<file path="src/rtl/lamp_pkg.sv">
// Shared types and constants for the lamp panel sequencer.
package lamp_pkg;

    localparam int unsigned MODE_W = 2;
    localparam logic [23:0] DEFAULT_DIV = 24'd49;

    typedef enum logic [MODE_W-1:0] {
        MODE_OFF    = 2'd0,
        MODE_ALL_ON = 2'd1,
        MODE_CHASE  = 2'd2,
        MODE_BLINK  = 2'd3
    } mode_e;

    typedef enum logic [2:0] {
        S_OFF    = 3'd0,
        S_ALL_ON = 3'd1,
        S_CHASE  = 3'd2,
        S_BLINK  = 3'd3,
        S_LOAD   = 3'd4
    } state_e;

endpackage

</file>
<file path="src/rtl/lamp_prescaler.sv">
// Step-rate prescaler: pulses tick every div+1 enabled cycles; count is held at 0 when idle.
module lamp_prescaler
    import lamp_pkg::*;
#(
    parameter int unsigned DIV_W = 24
) (
    input  logic             clock,
    input  logic             reset_n,
    input  logic             clear,
    input  logic             enable,
    input  logic [DIV_W-1:0] div,
    output logic             tick
);

    logic [DIV_W-1:0] cnt;

    assign tick = enable && !clear && (cnt == div);

    always_ff @(posedge clock) begin
        if (!reset_n || clear || !enable || tick) begin
            cnt <= '0;
        end else begin
            cnt <= cnt + DIV_W'(1);
        end
    end

endmodule

</file>
<file path="src/rtl/lamp_sequencer.sv">
// Lamp panel sequencer: off / all-on / chase / blink patterns with a configurable step rate.
// Define LAMP_PWM_EN to add the cfg_duty port and a per-panel PWM dimmer.
module lamp_sequencer
    import lamp_pkg::*;
#(
    parameter int unsigned      NUM_LAMPS   = 11,
    parameter int unsigned      DIV_W       = 24,
    parameter logic [DIV_W-1:0] DEFAULT_DIV = DIV_W'(lamp_pkg::DEFAULT_DIV),
    parameter int unsigned      PWM_W       = 4
) (
    input  logic                 clock,
    input  logic                 reset_n,
    input  logic                 cfg_valid,
    output logic                 cfg_ready,
    input  logic [MODE_W-1:0]    cfg_mode,
    input  logic [DIV_W-1:0]     cfg_div,
`ifdef LAMP_PWM_EN
    input  logic [PWM_W-1:0]     cfg_duty,
`endif
    output logic [NUM_LAMPS-1:0] lamps,
    output logic                 step_pulse
);

    localparam int unsigned POS_W = $clog2(NUM_LAMPS);

    if (NUM_LAMPS < 2 || PWM_W == 0) begin : g_param_check
        $error("lamp_sequencer: NUM_LAMPS must be >= 2 and PWM_W >= 1");
    end

    state_e               state, state_n;
    mode_e                mode_q, mode_n;
    logic [DIV_W-1:0]     div_q, div_n;
    logic [POS_W-1:0]     pos, pos_n;
    logic                 phase, phase_n;
    logic [NUM_LAMPS-1:0] pattern_n, lamps_n;
    logic                 step_n, ready_n;
    logic                 accept, tick;

    assign accept = cfg_valid && cfg_ready;

    lamp_prescaler #(.DIV_W(DIV_W)) u_prescaler (
        .clock   (clock),
        .reset_n (reset_n),
        .clear   (accept || (state == S_LOAD)),
        .enable  ((state == S_CHASE) || (state == S_BLINK)),
        .div     (div_q),
        .tick    (tick)
    );

`ifdef LAMP_PWM_EN
    logic [PWM_W-1:0] duty_q, duty_n, pwm_cnt, pwm_n;

    always_comb begin
        duty_n = accept ? cfg_duty : duty_q;
        pwm_n  = (state == S_LOAD) ? pwm_cnt : pwm_cnt + PWM_W'(1);
    end

    always_ff @(posedge clock) begin
        if (!reset_n) begin
            duty_q  <= '1;
            pwm_cnt <= '0;
        end else begin
            duty_q  <= duty_n;
            pwm_cnt <= pwm_n;
        end
    end

    // Gate against the next-cycle counter so the mask lines up with the registered lamps.
    assign lamps_n = pattern_n & {NUM_LAMPS{pwm_n <= duty_n}};
`else
    assign lamps_n = pattern_n;
`endif

    // Next-state, datapath and next-output logic.
    always_comb begin
        state_n   = state;
        mode_n    = mode_q;
        div_n     = div_q;
        pos_n     = pos;
        phase_n   = phase;
        pattern_n = '0;
        step_n    = 1'b0;
        ready_n   = 1'b1;

        if (accept) begin
            state_n = S_LOAD;
            mode_n  = mode_e'(cfg_mode);
            div_n   = cfg_div;
        end else begin
            case (state)
                S_LOAD: begin
                    pos_n   = '0;
                    phase_n = 1'b1;
                    case (mode_q)
                        MODE_OFF:    state_n = S_OFF;
                        MODE_ALL_ON: state_n = S_ALL_ON;
                        MODE_CHASE:  state_n = S_CHASE;
                        default:     state_n = S_BLINK;
                    endcase
                end
                S_CHASE: begin
                    if (tick) begin
                        pos_n = (pos == POS_W'(NUM_LAMPS - 1)) ? '0 : pos + POS_W'(1);
                    end
                end
                S_BLINK: begin
                    if (tick) begin
                        phase_n = ~phase;
                    end
                end
                default: ;
            endcase
            step_n = tick;
        end

        case (state_n)
            S_ALL_ON: pattern_n = '1;
            S_CHASE:  pattern_n = NUM_LAMPS'(1) << pos_n;
            S_BLINK:  pattern_n = {NUM_LAMPS{phase_n}};
            default:  pattern_n = '0;
        endcase

        ready_n = (state_n != S_LOAD);
    end

    always_ff @(posedge clock) begin
        if (!reset_n) begin
            state      <= S_ALL_ON;
            mode_q     <= MODE_ALL_ON;
            div_q      <= DEFAULT_DIV;
            pos        <= '0;
            phase      <= 1'b1;
            lamps      <= '1;
            step_pulse <= 1'b0;
            cfg_ready  <= 1'b1;
        end else begin
            state      <= state_n;
            mode_q     <= mode_n;
            div_q      <= div_n;
            pos        <= pos_n;
            phase      <= phase_n;
            lamps      <= lamps_n;
            step_pulse <= step_n;
            cfg_ready  <= ready_n;
        end
    end

endmodule
</file>
<file path="config.mk">
export PLATFORM = ihp-sg13g2
export DESIGN_NAME = lamp_sequencer
export DESIGN_NICKNAME = d
export VERILOG_FILES = /design/src/rtl/lamp_pkg.sv /design/src/rtl/lamp_prescaler.sv /design/src/rtl/lamp_sequencer.sv
export SDC_FILE = /design/constraint.sdc
export NUM_CORES = 1
export LEC_CHECK = 0
export BUFFER_PORTS_ARGS = -buffer_cell sg13g2_buf_2
export CAP_MARGIN = 40
export CORE_MARGIN = 24
export CORE_UTILIZATION = 58
export CTS_BUF_LIST = sg13g2_buf_8
export DETAILED_ROUTE_END_ITERATION = 7
export PLACE_DENSITY_LB_ADDON = 0.05
export SKIP_CTS_REPAIR_TIMING = 1
export SYNTH_ARGS = -nofsm -noshare
export SYNTH_HDL_FRONTEND = slang
export SYNTH_SLANG_ARGS = --single-unit
</file>
<file path="constraint.sdc">
create_clock -name clock -period 2.2 [get_ports clock]
set_input_delay 0.33 -clock clock [delete_from_list [all_inputs] [get_ports clock]]
set_output_delay 0.33 -clock clock [all_outputs]
set_load 0.03 [all_outputs]
</file>
== Word-level counts from Yosys, hierarchy flattened ==
Cells that the tools add are included.

* Bits in registers: 71
* Output and inout bits: 13
* Logic and storage cells: 49

* Add/sub/neg operators: 2
* Equality and inequality tests: 11
* Shifts and indexed selects: 1
* Multiplexer cells: 11
* Bitwise gates (word level): 2
* Reduce and logical (&&, ||, !) cells: 13

{| class="wikitable"
|+ Operators with widths
! operator !! count
|-
| one-hot mux 11 bit (3 select lines) || 1
|-
| adder 24 x 1 -> 24 bit (second input constant) || 1
|-
| == test 24 bit || 1
|-
| == test 3 x 2 -> 1 bit (second input constant) || 4
|-
| 2-to-1 mux 4 bit || 3
|-
| << shifter 1 x 4 -> 11 bit (first input constant) || 1
|-
| one-hot mux 4 bit (2 select lines) || 1
|-
| 2-to-1 mux 3 bit || 2
|-
| one-hot mux 2 bit (3 select lines) || 1
|-
| logical OR 1 bit || 5
|-
| adder 4 x 1 -> 4 bit (second input constant) || 1
|-
| == test 4 bit (second input constant) || 1
|-
| == test 3 x 1 -> 1 bit (second input constant) || 1
|-
| == test 3 bit (second input constant) || 1
|-
| logical AND 1 bit || 3
|-
| logical NOT 1 bit || 3
|-
| inequality test 3 bit (second input constant) || 1
|-
| == test 2 x 1 -> 1 bit (second input constant) || 1
|-
| == test 2 bit (second input constant) || 1
|-
| logical NOT 2 bit || 1
|-
| 2-to-1 mux 1 bit || 2
|-
| NOT 1 bit || 2
|-
| one-hot mux 1 bit (2 select lines) || 1
|-
| OR reduction 2 bit || 1
|}

== Logic depth before layout (Yosys ltp) ==
Gate-level depths: netlist of the first run.

* Depth in word-level cells: 10
* Depth in mapped cells: 10
* Depth with buffers taken out: 7

== By module ==
A second synthesis of the first run with hierarchy kept.

* Cells, all modules: 381
* Area total of the unflattened synthesis: 6535.4 µm²

{| class="wikitable"
|+ Modules (own cells, without submodules)
! module !! times used !! cells an instance !! area each (µm²)
|-
| lamp_sequencer || 1 || 233 || 3988.0
|-
| lamp_prescaler || 1 || 148 || 2547.4
|}

== Least setup slack after synthesis of the first run ==
OpenSTA, ideal clock, no wires.

* Path kind: register -> register
* Start point: register u_prescaler.cnt[0]
* End point: register lamps[0]
* Library setup time: 0.133 ns
* Arrival: 1.488 ns
* Data required time: 2.067 ns
* Path slack: 0.579 ns
* Cell stages (with the launch flop): 9
* Path buffers: 1
* Period minus slack after synthesis: 1.621 ns
* Path through: dfrbpq_1 xnor2_1 nand4_1 or4_1 buf_4 or3_1 a221oi_1 nand3_1 o21ai_1

* Longest elaborated chain between the ends: 7
* Elaborated cells on any way between the ends: 10
* Those cells by class: eq/ne (1); shift (1); mux (7); reduce/logical (1)

{| class="wikitable"
|+ Ends and longest elaborated chain
! element !! line !! RTL
|-
| start, declared || lamp_prescaler.sv:15 || <nowiki>logic [DIV_W-1:0] cnt;</nowiki>
|-
| start signal, assigned || lamp_prescaler.sv:23 || <nowiki>cnt <= cnt + DIV_W'(1);</nowiki>
|-
| == test 24 bit * || lamp_prescaler.sv:17 || <nowiki>assign tick = enable && !clear && (cnt == div);</nowiki>
|-
| logical AND 1 bit * || lamp_prescaler.sv:17 ||
|-
| 2-to-1 mux 4 bit || lamp_sequencer.sv:102 || <nowiki>if (tick) begin</nowiki>
|-
| one-hot mux 4 bit (2 select lines) || lamp_sequencer.sv:90 || <nowiki>case (state)</nowiki>
|-
| 2-to-1 mux 4 bit || lamp_sequencer.sv:85 || <nowiki>if (accept) begin</nowiki>
|-
| << shifter 1 x 4 -> 11 bit || lamp_sequencer.sv:118 || <nowiki>S_CHASE: pattern_n = NUM_LAMPS'(1) << pos_n;</nowiki>
|-
| one-hot mux 11 bit (3 select lines) * || lamp_sequencer.sv:116 || <nowiki>case (state_n)</nowiki>
|-
| end signal, assigned || lamp_sequencer.sv:142 || <nowiki>lamps <= lamps_n;</nowiki>
|-
| end, declared || lamp_sequencer.sv:20 || <nowiki>output logic [NUM_LAMPS-1:0] lamps,</nowiki>
|}

Mark *: on every way between the ends. The rest lies on a longest branch, timed or not.
A chain may end at the register's enable or synchronous reset.

== Worst setup path in the final report of the first run ==
* Start point: register u_prescaler.cnt[18]
* End point: register lamps[1]

The elaborated chain is that of the path after synthesis.

==> results.md, run 1 <==
- P&R area growth vs syn: 20.0%
- Tapcells inserted: 0
- Slew headroom: 82.3%
- Routed WL: 11600 um
- Commonest cells after routing, fill and taps aside: nand2_1, dfrbpq_1, tiehi
- Violated checks: max-fanout violations
- Total core area: 0.0108 sq mm
- Status: complete, but fails checks
- Total GRT Usage: 7.06%
- Drt via density: 5.53
- N_diodes: 0
- Yosys warns: 1
- Metal2 usage: 18.5%
- Drt wl/cell: 21.7 um
- Crit Path Max Fanout: 6
- Main combinational cell family by area after synthesis: simple AND/OR/NAND/NOR gates
- Fin crit share: 88.2%
- Die Area: 0.0238 sq mm
- Hpwl dp: 9280 um
- Skew final: 0.00275 ns
- Worst path max stage delay: 0.34 ns
- DRC: 0
- Die span in y: 154 um
- Crit. End Element: flop
- Largest net degree at the start of global routing: 17
- Leak: 218 nW
- WL Metal2: 6400 um
- Worst setup SP type: flop
- Slowest cell on crit path: or4_1
- Metal3 usage in global routing: 10.6%
- Initial Utilization: 60.7%
- Clock Tree Root: buf_8
- Upper clock frequency limit: 515 MHz
- CTS Buf Count: 17
- Fin. max-slew vios: 0
- Worst path buffer plus inverter count: 0
- XOR/XNOR share of the synthesized area: 10.4%
- Clock transition at path regs: 0.03 ns
- Initial antenna violation count: 0
- Antenna-violating nets left: 0
- Worst skew pair latency: 0.22 ns
- Pre-Repair DR Iteration Count: 4
- Yosys cell types: 29
- Setup slack, reg-to-reg: 0.26 ns
- Fin nets: 556
- Worst path arrival time: 2.03 ns
- Final min period: 1.94 ns
- Compound-Gate Fraction of Synth Area: 7.84%
- Register area share after synthesis: 53.0%
- RSZ-0062 raised after global routing: no
- Width of the chip: 154 um
- Max-cap violations: 0
- Hold Vio Cnt, Final: 0
- Mux contribution to synthesized area: 1.10%
- Crit-path leading delay family: simple AND/OR/NAND/NOR gates
- Commonest non-fill, non-tap cell in the layout: nand2_1
- Final setup TNS: 0 ns
- Clock sink count: 71
- Metal4 usage: 0%
- Number of global-route vias before repair: 3078
- CTS tree: built
- DR vias: 2952
- Share of cells above drive strength 1: 11.4%
- Post-Syn Area per Cell: 16.5 sq um
- Cell count after synthesis: 398
- I/O pin count: 42
- Max-fanout violation count: 1
- Busiest grt layer: Metal2
- Post-layout util: 72.8%
- # setup viols final: 0
- Port Buf Inserts: 41
- Worst-margin pin slew: 0.444 ns
- Crit path kind: flop to flop
- GPL Wtd Cong: 0.502
- Mapped cell area: 0.00657 sq mm
- Initial DRC Count: 179
- Synth Register Bits: 71
- Clk buf depth: 2
- VDD IR-drop max: 2.84 mV
- CP Cell Sequence: xnor2_1 > nand4_1 > or4_1 > or3_1 > a221oi_1 > nand3_1 > o21ai_1
- Rows: 27
- Wire length on Metal4: 300 um
- Simple-gate share of the synthesized area: 24.8%
- Worst Hold Class: input pin to flop
- Grt total ovfl: 0
- Cell Pwr Density: 365 mW/mm^2
- Top_reg_cell synth: dfrbpq_1
- Global-route wire length before repair: 18900 um
- H-tree depth: 4
- Critical Path RT: 2.29 ns
- DR WL Metal3: 4860 um
[path summary, 6_finish.rpt]
path | start | end | depth (start not counted)
hold / removal | reset_n | cfg_ready | 2
setup / recovery | u_prescaler.cnt[18] | lamps[1] | 7
hold reg to reg | div_q[2] | div_q[2] | 2
setup reg to reg | u_prescaler.cnt[18] | lamps[1] | 7
[cell usage after synthesis, types with 8 or more instances]
library cell	count	area share [%]
nand4_1	13	2.2
xnor2_1	35	7.7
xor2_1	12	2.7
o21ai_1	21	2.9
nand2_1	76	8.4
buf_1	16	1.8
nor2_1	44	4.9
nand3_1	19	2.6
inv_1	8	0.66
a21oi_1	29	4.0
nor2b_1	8	1.1
dfrbpq_1	71	53
[per-layer routing]
metal   vias up  part of all wire (%)
Metal1     1583                     -
Metal2     1308                    55
Metal3       61                    42
Metal4        0                   2.6
Metal5        -                     0
[kinds of logic after synthesis]
group                  after synthesis
XOR/XNOR                            47
flip-flops                          71
AO/OA/AOI/OAI                       55
multiplexers                         4
buffers and inverters               26
AND/OR/NAND/NOR                    194
other                                1
[power by group]
| group | switching [mW] | total [mW] | internal (mW) |
|---|---|---|---|
| sequential | 0.0179 | 1.80 | 1.78 |
| clock | 0.344 | 0.917 | 0.573 |
| combinational | 0.102 | 0.160 | 0.0584 |
| total | 0.463 | 2.88 | 2.41 |
[stage by stage]
stage / worst slack, ns / cell area (sq um) / total power [mW] / hold WS [ns] / instances
after floorplan: 0.579 / 7080 / 1.91 / 0.284 / 468
after global placement: 0.395 / 7430 / 1.97 / 0.298 / 508
after detailed placement: 0.330 / 7430 / 1.97 / 0.302 / 508
after CTS: 0.325 / 7880 / 2.89 / 0.250 / 534
after global routing: 0.0731 / 7880 / 2.98 / 0.251 / 534
final: 0.259 / 7880 / 2.88 / 0.260 / 534
[cell type report]
cell class	count	area (sq um)
timing repair buffer	58	497
tie	71	515
sequential	71	3480
fill	525	2940
clock inverter	9	49.0
clock buffer	17	401
inverter	8	43.5
multi-input combinational	300	2900
[sequential cells by signal, indices dropped and copies added (netlist names)]
name             flops
cfg_ready            1
div_q               24
lamps               11
mode_q               2
phase                1
pos                  4
state                3
step_pulse           1
u_prescaler.cnt     24
(Power assumes the default switching activity.)
==> inputs of run 2 (changes only) <==
CELL_PAD_IN_SITES_DETAIL_PLACEMENT = 1   (was not set)
CELL_PAD_IN_SITES_GLOBAL_PLACEMENT = 1   (was not set)
CORE_UTILIZATION = 52   (was 58)
clock period = 2.4 ns   (was 2.2 ns; I/O delays follow)
==> results.md, run 2 (synthesis results as in run 1) <==
- Largest registers: div_q x24, u_prescaler.cnt x24, lamps x11
- Flop pwr share: 62.3% (-0.3 points)
- Initial Utilization: 53.3% (-7.3 points)
- Non-filler cells, final: 535 (+0.19%)
- P&R area growth vs syn: 20.1% (about the same)
- Cell Pwr Density: 336 mW/mm^2 (-7.9%)
- Crit path from: u_prescaler.cnt[0]
- Critical Path RT: 2.48 ns (+0.19 ns)
- Largest net degree at the start of global routing: 17 (unchanged)
- CTS tree: built
- I/O pin count: 42 (unchanged)
- Clock transition at path regs: 0.03 ns (about the same)
- Comb pwr share: 5.6% (about the same)
- Final min period: 1.95 ns (+0.00711 ns)
- Fin nets: 557 (+0.18%)
- Routed WL: 12900 um (+11%)
- RSZ-0062 raised after global routing: no
- Worst skew pair latency: 0.23 ns (about the same)
- Final setup TNS: 0 ns (unchanged)
- Wire length on Metal4: 95 um (-68%)
- Placed Cells: 509 (+0.20%)
- DR WL Metal3: 5180 um (+6.5%)
- Hold wc startpoint: cfg_div[18]
- CTS Buf Count: 17 (unchanged)
- Psw: 0.438 mW (-5.3%)
- Clk buf depth: 2 (unchanged)
- Die Area: 0.0257 sq mm (+7.9%)
- Initial DRC Count: 140 (-22%)
- RR Startpoint: u_prescaler.cnt[0]
- Skew final: 0.00502 ns (+0.00227 ns)
- Clk network pwr share: 32.1% (+0.2 points)
- Fin. max-slew vios: 0 (unchanged)
- Drt via density: 5.43 (-1.7%)
- Crit. End Element: flop
- Area taken by multi-input logic gates: 0.00290 sq mm (unchanged)
- Number of global-route vias before repair: 3192 (+3.7%)
- Port Buf Inserts: 41 (unchanged)
- Hpwl dp: 10200 um (+10%)
- Die span in y: 160 um (+3.9%)
- H-tree depth: 4 (unchanged)
- Max-cap violations: 0 (unchanged)
- Global-route wire length before repair: 20700 um (+9.3%)
- VDD IR-drop max: 4.15 mV (+46%)
- Leak: 253 nW (+16%)
- # setup viols final: 0 (unchanged)
- DR vias: 2906 (-1.6%)
- Share of cells above drive strength 1: 11.2% (-0.21 points)
- Cell Int Power: 2.21 mW (-8.3%)
- Violated checks: max-fanout violations
- Antenna-violating nets left: 0 (unchanged)
- Register Area: 0.00348 sq mm (unchanged)
- Fin crit share: 81.2% (-7.1 points)
- Worst path arrival time: 2.03 ns (about the same)
- Max-fanout violation count: 1 (unchanged)
- DRC: 0 (unchanged)
- Hold Vio Cnt, Final: 0 (unchanged)
- Commonest non-fill, non-tap cell in the layout: nand2_1
- Slew headroom: 86.6% (+4.3 points)
- Tapcells inserted: 0 (unchanged)
- N_diodes: 0 (unchanged)
- Initial antenna violation count: 0 (unchanged)
- Upper clock frequency limit: 513 MHz (-0.37%)
- Worst-margin pin slew: 0.337 ns (-0.107 ns)
- Worst Hold Class: input pin to flop
- Pre-Repair DR Iteration Count: 4 (unchanged)
- Worst setup SP type: flop
- Crit path kind: flop to flop
- Width of the chip: 160 um (+3.9%)
- Grt total ovfl: 0 (unchanged)
- Fill count: 832 (+58%)
- Status: complete, but fails checks
- Commonest cells after routing, fill and taps aside: nand2_1, dfrbpq_1, tiehi
- Total core area: 0.0123 sq mm (+14%)
- Total GRT Usage: 7.14% (+0.081 points)
- Drt wl/cell: 24.0 um (+11%)
- Crit Path Max Fanout: 7 (+1)
- GPL Wtd Cong: 0.485 (-3.3%)
- Clock Tree Root: buf_8
- Switching share of power: 16.5% (+0.44 points)
- Rows: 29 (+7.4%)
- WL Metal2: 7580 um (+18%)
- Clock sink count: 71 (unchanged)
[run 2: cell types whose count changed in the layout (fill, tap and decap cells not counted)]
cell   delta
buf_2     -1
buf_1     +2
[run 2: power groups by stage]
stage | Sequential, mW | Clock, mW | Combinational, mW
6_report | 1.65 | 0.852 | 0.149
4_1_cts | 1.65 | 0.864 | 0.148
2_1_floorplan | 1.67 | 0 | 0.0768
3_3_place_gp | 1.66 | 0 | 0.144
5_1_grt | 1.65 | 0.918 | 0.168
3_5_place_dp | 1.66 | 0 | 0.147
[run 2: final timing paths]
path / cells after the start / slack [ns] / end
worst max-delay path: 7 / 0.45 / lamps[3]
worst min-delay path: 3 / 0.31 / div_q[18]
worst max register to register: 7 / 0.45 / lamps[3]
worst min register to register: 2 / 0.31 / div_q[9]
[run 2: routing by layer]
layer	GRT usage (%)	vias up	part of all wire [%]
Metal1	-	1583	-
Metal2	19.2	1304	59
Metal3	10.4	19	40
Metal4	0	0	0.74
Metal5	0	-	0
[run 2: worst max-delay path, stage by stage (launching register included)]
cell	delay, ns
dfrbpq_1	0.25
xnor2_1	0.13
nand4_1	0.20
or4_1	0.32
or3_1	0.17
a221oi_1	0.31
nand3_1	0.27
o21ai_1	0.15
[run 2: metrics by stage]
| step | utilization, % | setup slack, ns | instance area (sq um) | power (mW) | hold WS, ns |
|---|---|---|---|---|---|
| after floorplan | - | 0.779 | 7080 | 1.75 | 0.284 |
| after CTS | 64.1 | 0.450 | 7890 | 2.66 | 0.289 |
| after global placement | 60.4 | 0.529 | 7440 | 1.81 | 0.297 |
| after global routing | 64.1 | 0.259 | 7890 | 2.74 | 0.295 |
| final | 64.1 | 0.452 | 7890 | 2.65 | 0.307 |
| after detailed placement | 60.4 | 0.411 | 7440 | 1.81 | 0.305 |
[run 2: layout make-up]
| class | count | share of cell area (%) |
|---|---|---|
| clock buffers | 17 | 5.08 |
| repair buffers | 59 | 6.37 |
| multi-input cells | 300 | 36.8 |
| inverters | 8 | 0.552 |
| flip-flops and latches | 71 | 44.1 |
| clock inverters | 9 | 0.621 |
| tie cells | 71 | 6.53 |
==> inputs of run 3 (changes only) <==
CORE_UTILIZATION = 48   (was 52)
clock period = 1.92 ns   (was 2.4 ns; I/O delays follow)
==> results.md, run 3 (synthesis results as in run 1) <==
- DRC: 0 (unchanged)
- Post-Place Cell Area: 0.00750 sq mm (+0.83%)
- Die span in y: 165 um (+2.9%)
- FF-to-FF path depth: 8 (+1)
- Fin crit share: 93.9% (+13 points)
- Initial DRC Count: 133 (-5.0%)
- Worst skew pair latency: 0.23 ns (about the same)
- I/O pin count: 42 (unchanged)
- P&R area growth vs syn: 22.0%
- H-tree depth: 4 (unchanged)
- Power consumption: 3.33 mW (+26%)
- Clock transition at path regs: 0.03 ns (about the same)
- Grt total ovfl: 0 (unchanged)
- GPL Wtd Cong: 0.467 (-3.7%)
- Routed WL: 13500 um (+5.0%)
- Largest registers: div_q x24, u_prescaler.cnt x24, lamps x11
- Antenna-violating nets left: 0 (unchanged)
- Max-cap violations: 0 (unchanged)
- Drt via density: 5.51 (+1.5%)
- CP Cell Sequence: xnor2_1 > nand4_1 > or4_1 > or3_1 > a221oi_1 > buf_1 > o21ai_1 > o21ai_1
- Pre-Repair DR Iteration Count: 4 (unchanged)
- Reg-to-reg endpoint: lamps[9]
- Cell Pwr Density: 416 mW/mm^2 (+24%)
- DR vias: 3016 (+3.8%)
- VDD IR-drop max: 5.21 mV (+26%)
- Number of global-route vias before repair: 3216 (+0.75%)
- Final setup TNS: 0 ns (unchanged)
- Violated checks: max-fanout violations
- Total GRT Usage: 7.13% (about the same)
- Fin. max-slew vios: 0 (unchanged)
- Final Cell Area: 0.00801 sq mm (+1.5%)
- Tapcells inserted: 0 (unchanged)
- N_diodes: 0 (unchanged)
- Total core area: 0.0132 sq mm (+7.4%)
- Status: complete, but fails checks
- Skew final: 0.00648 ns (+0.00147 ns)
- Die Area: 0.0272 sq mm (+5.8%)
- Fill count: 908 (+9.1%)
- CTS Buf Count: 17 (unchanged)
- Initial Utilization: 49.7% (-3.7 points)
- Rows: 30 (+3.4%)
- # setup viols final: 0 (unchanged)
- Crit path kind: flop to flop
- Crit. End Element: flop
- Hold Vio Cnt, Final: 0 (unchanged)
- Slew headroom: 77.9% (-8.6 points)
- Max-fanout violation count: 1 (unchanged)
- Width of the chip: 165 um (+2.9%)
- CTS tree: built
- Slowest cell on crit path: or4_1
- Largest net degree at the start of global routing: 17 (unchanged)
- Initial antenna violation count: 0 (unchanged)
- Pre-CTS WS: 0.143 ns (-0.267 ns)
- Upper clock frequency limit: 554 MHz (+8.0%)
- Commonest non-fill, non-tap cell in the layout: nand2_1
- Drt wl/cell: 24.7 um (+2.7%)
- Setup ws final: 0.116 ns (-0.336 ns)
- Fin nets: 569 (+2.2%)
- Worst Hold Class: input pin to flop
- Crit path to: lamps[9]
- Leak: 305 nW (+21%)
- Commonest cells after routing, fill and taps aside: nand2_1, dfrbpq_1, tiehi
- Global-route wire length before repair: 21300 um (+3.1%)
- Worst setup SP type: flop
- Fin Hold WS: 0.235 ns (-0.0717 ns)
- Clock sink count: 71 (unchanged)
- Critical Path RT: 2.00 ns (-0.48 ns)
- Worst path max stage delay: 0.31 ns (about the same)
- Final min period: 1.80 ns (-0.144 ns)
- Setup slack, reg-to-reg: 0.12 ns (-0.34 ns)
- RR Startpoint: u_prescaler.cnt[22]
- Port Buf Inserts: 41 (unchanged)
- Worst-margin pin slew: 0.554 ns (+0.217 ns)
- Crit Path Max Fanout: 6 (-1)
- Most Frequent Cell on Critical Path: o21ai_1
- Hpwl dp: 10500 um (+3.1%)
- Worst path arrival time: 1.89 ns (-0.14 ns)
- Crit path from: u_prescaler.cnt[22]
- Clk buf depth: 2 (unchanged)
- Share of cells above drive strength 1: 11.9% (+0.67 points)
- Clock Tree Root: buf_8
-- run 3: changes by cell type in the layout (fill, tap and decap cells not counted) --
cell   previous run  this run
buf_2            41        43
buf_1            18        25
buf_4             0         2
buf_8            17        18
-- run 3: cell type report --
cell class / count / area, sq um / area share, %
Clock buffer: 17 / 401 / 5.01
Inverter: 8 / 43.5 / 0.544
Tie cell: 71 / 515 / 6.43
Clock inverter: 9 / 49.0 / 0.612
Multi-Input combinational cell: 300 / 2900 / 36.2
Sequential cell: 71 / 3480 / 43.4
Timing Repair Buffer: 71 / 624 / 7.79
-- run 3: per-stage QoR --
| step | std cells | utilization (%) |
|---|---|---|
| after floorplan | 468 | - |
| after global placement | 515 | 56.7 |
| after detailed placement | 515 | 56.7 |
| after CTS | 541 | 60.1 |
| after global routing | 547 | 60.6 |
| final | 547 | 60.6 |
-- run 3: worst min-delay path by stage --
stage                      startpoint         to  depth (start not counted)
final                     cfg_div[15]  div_q[15]                          3
after global routing      cfg_div[10]  div_q[10]                          3
after CTS                 cfg_div[10]  div_q[10]                          3
after detailed placement    div_q[21]  div_q[21]                          2
after global placement      div_q[22]  div_q[22]                          2
after floorplan             mode_q[1]  mode_q[1]                          2
-- run 3: metal layers --
layer,wire length (um),GRT usage (%)
Metal5,0,0
Metal4,157,0
Metal2,7890,19.0
Metal3,5460,10.5
-- run 3: power breakdown --
part	total [mW]	switching (mW)	internal, mW
combinational	0.195	0.122	0.0733
clock	1.08	0.418	0.657
sequential	2.06	0.0223	2.04
-- run 3: worst max-delay path: cells and delay by family, from the launching register on --
family / cells / cell delay (ns)
xor+xnor: 1 / 0.17
simple gates: 3 / 0.67
buf+inv: 1 / 0.16
flops: 1 / 0.22
compound gates: 3 / 0.44
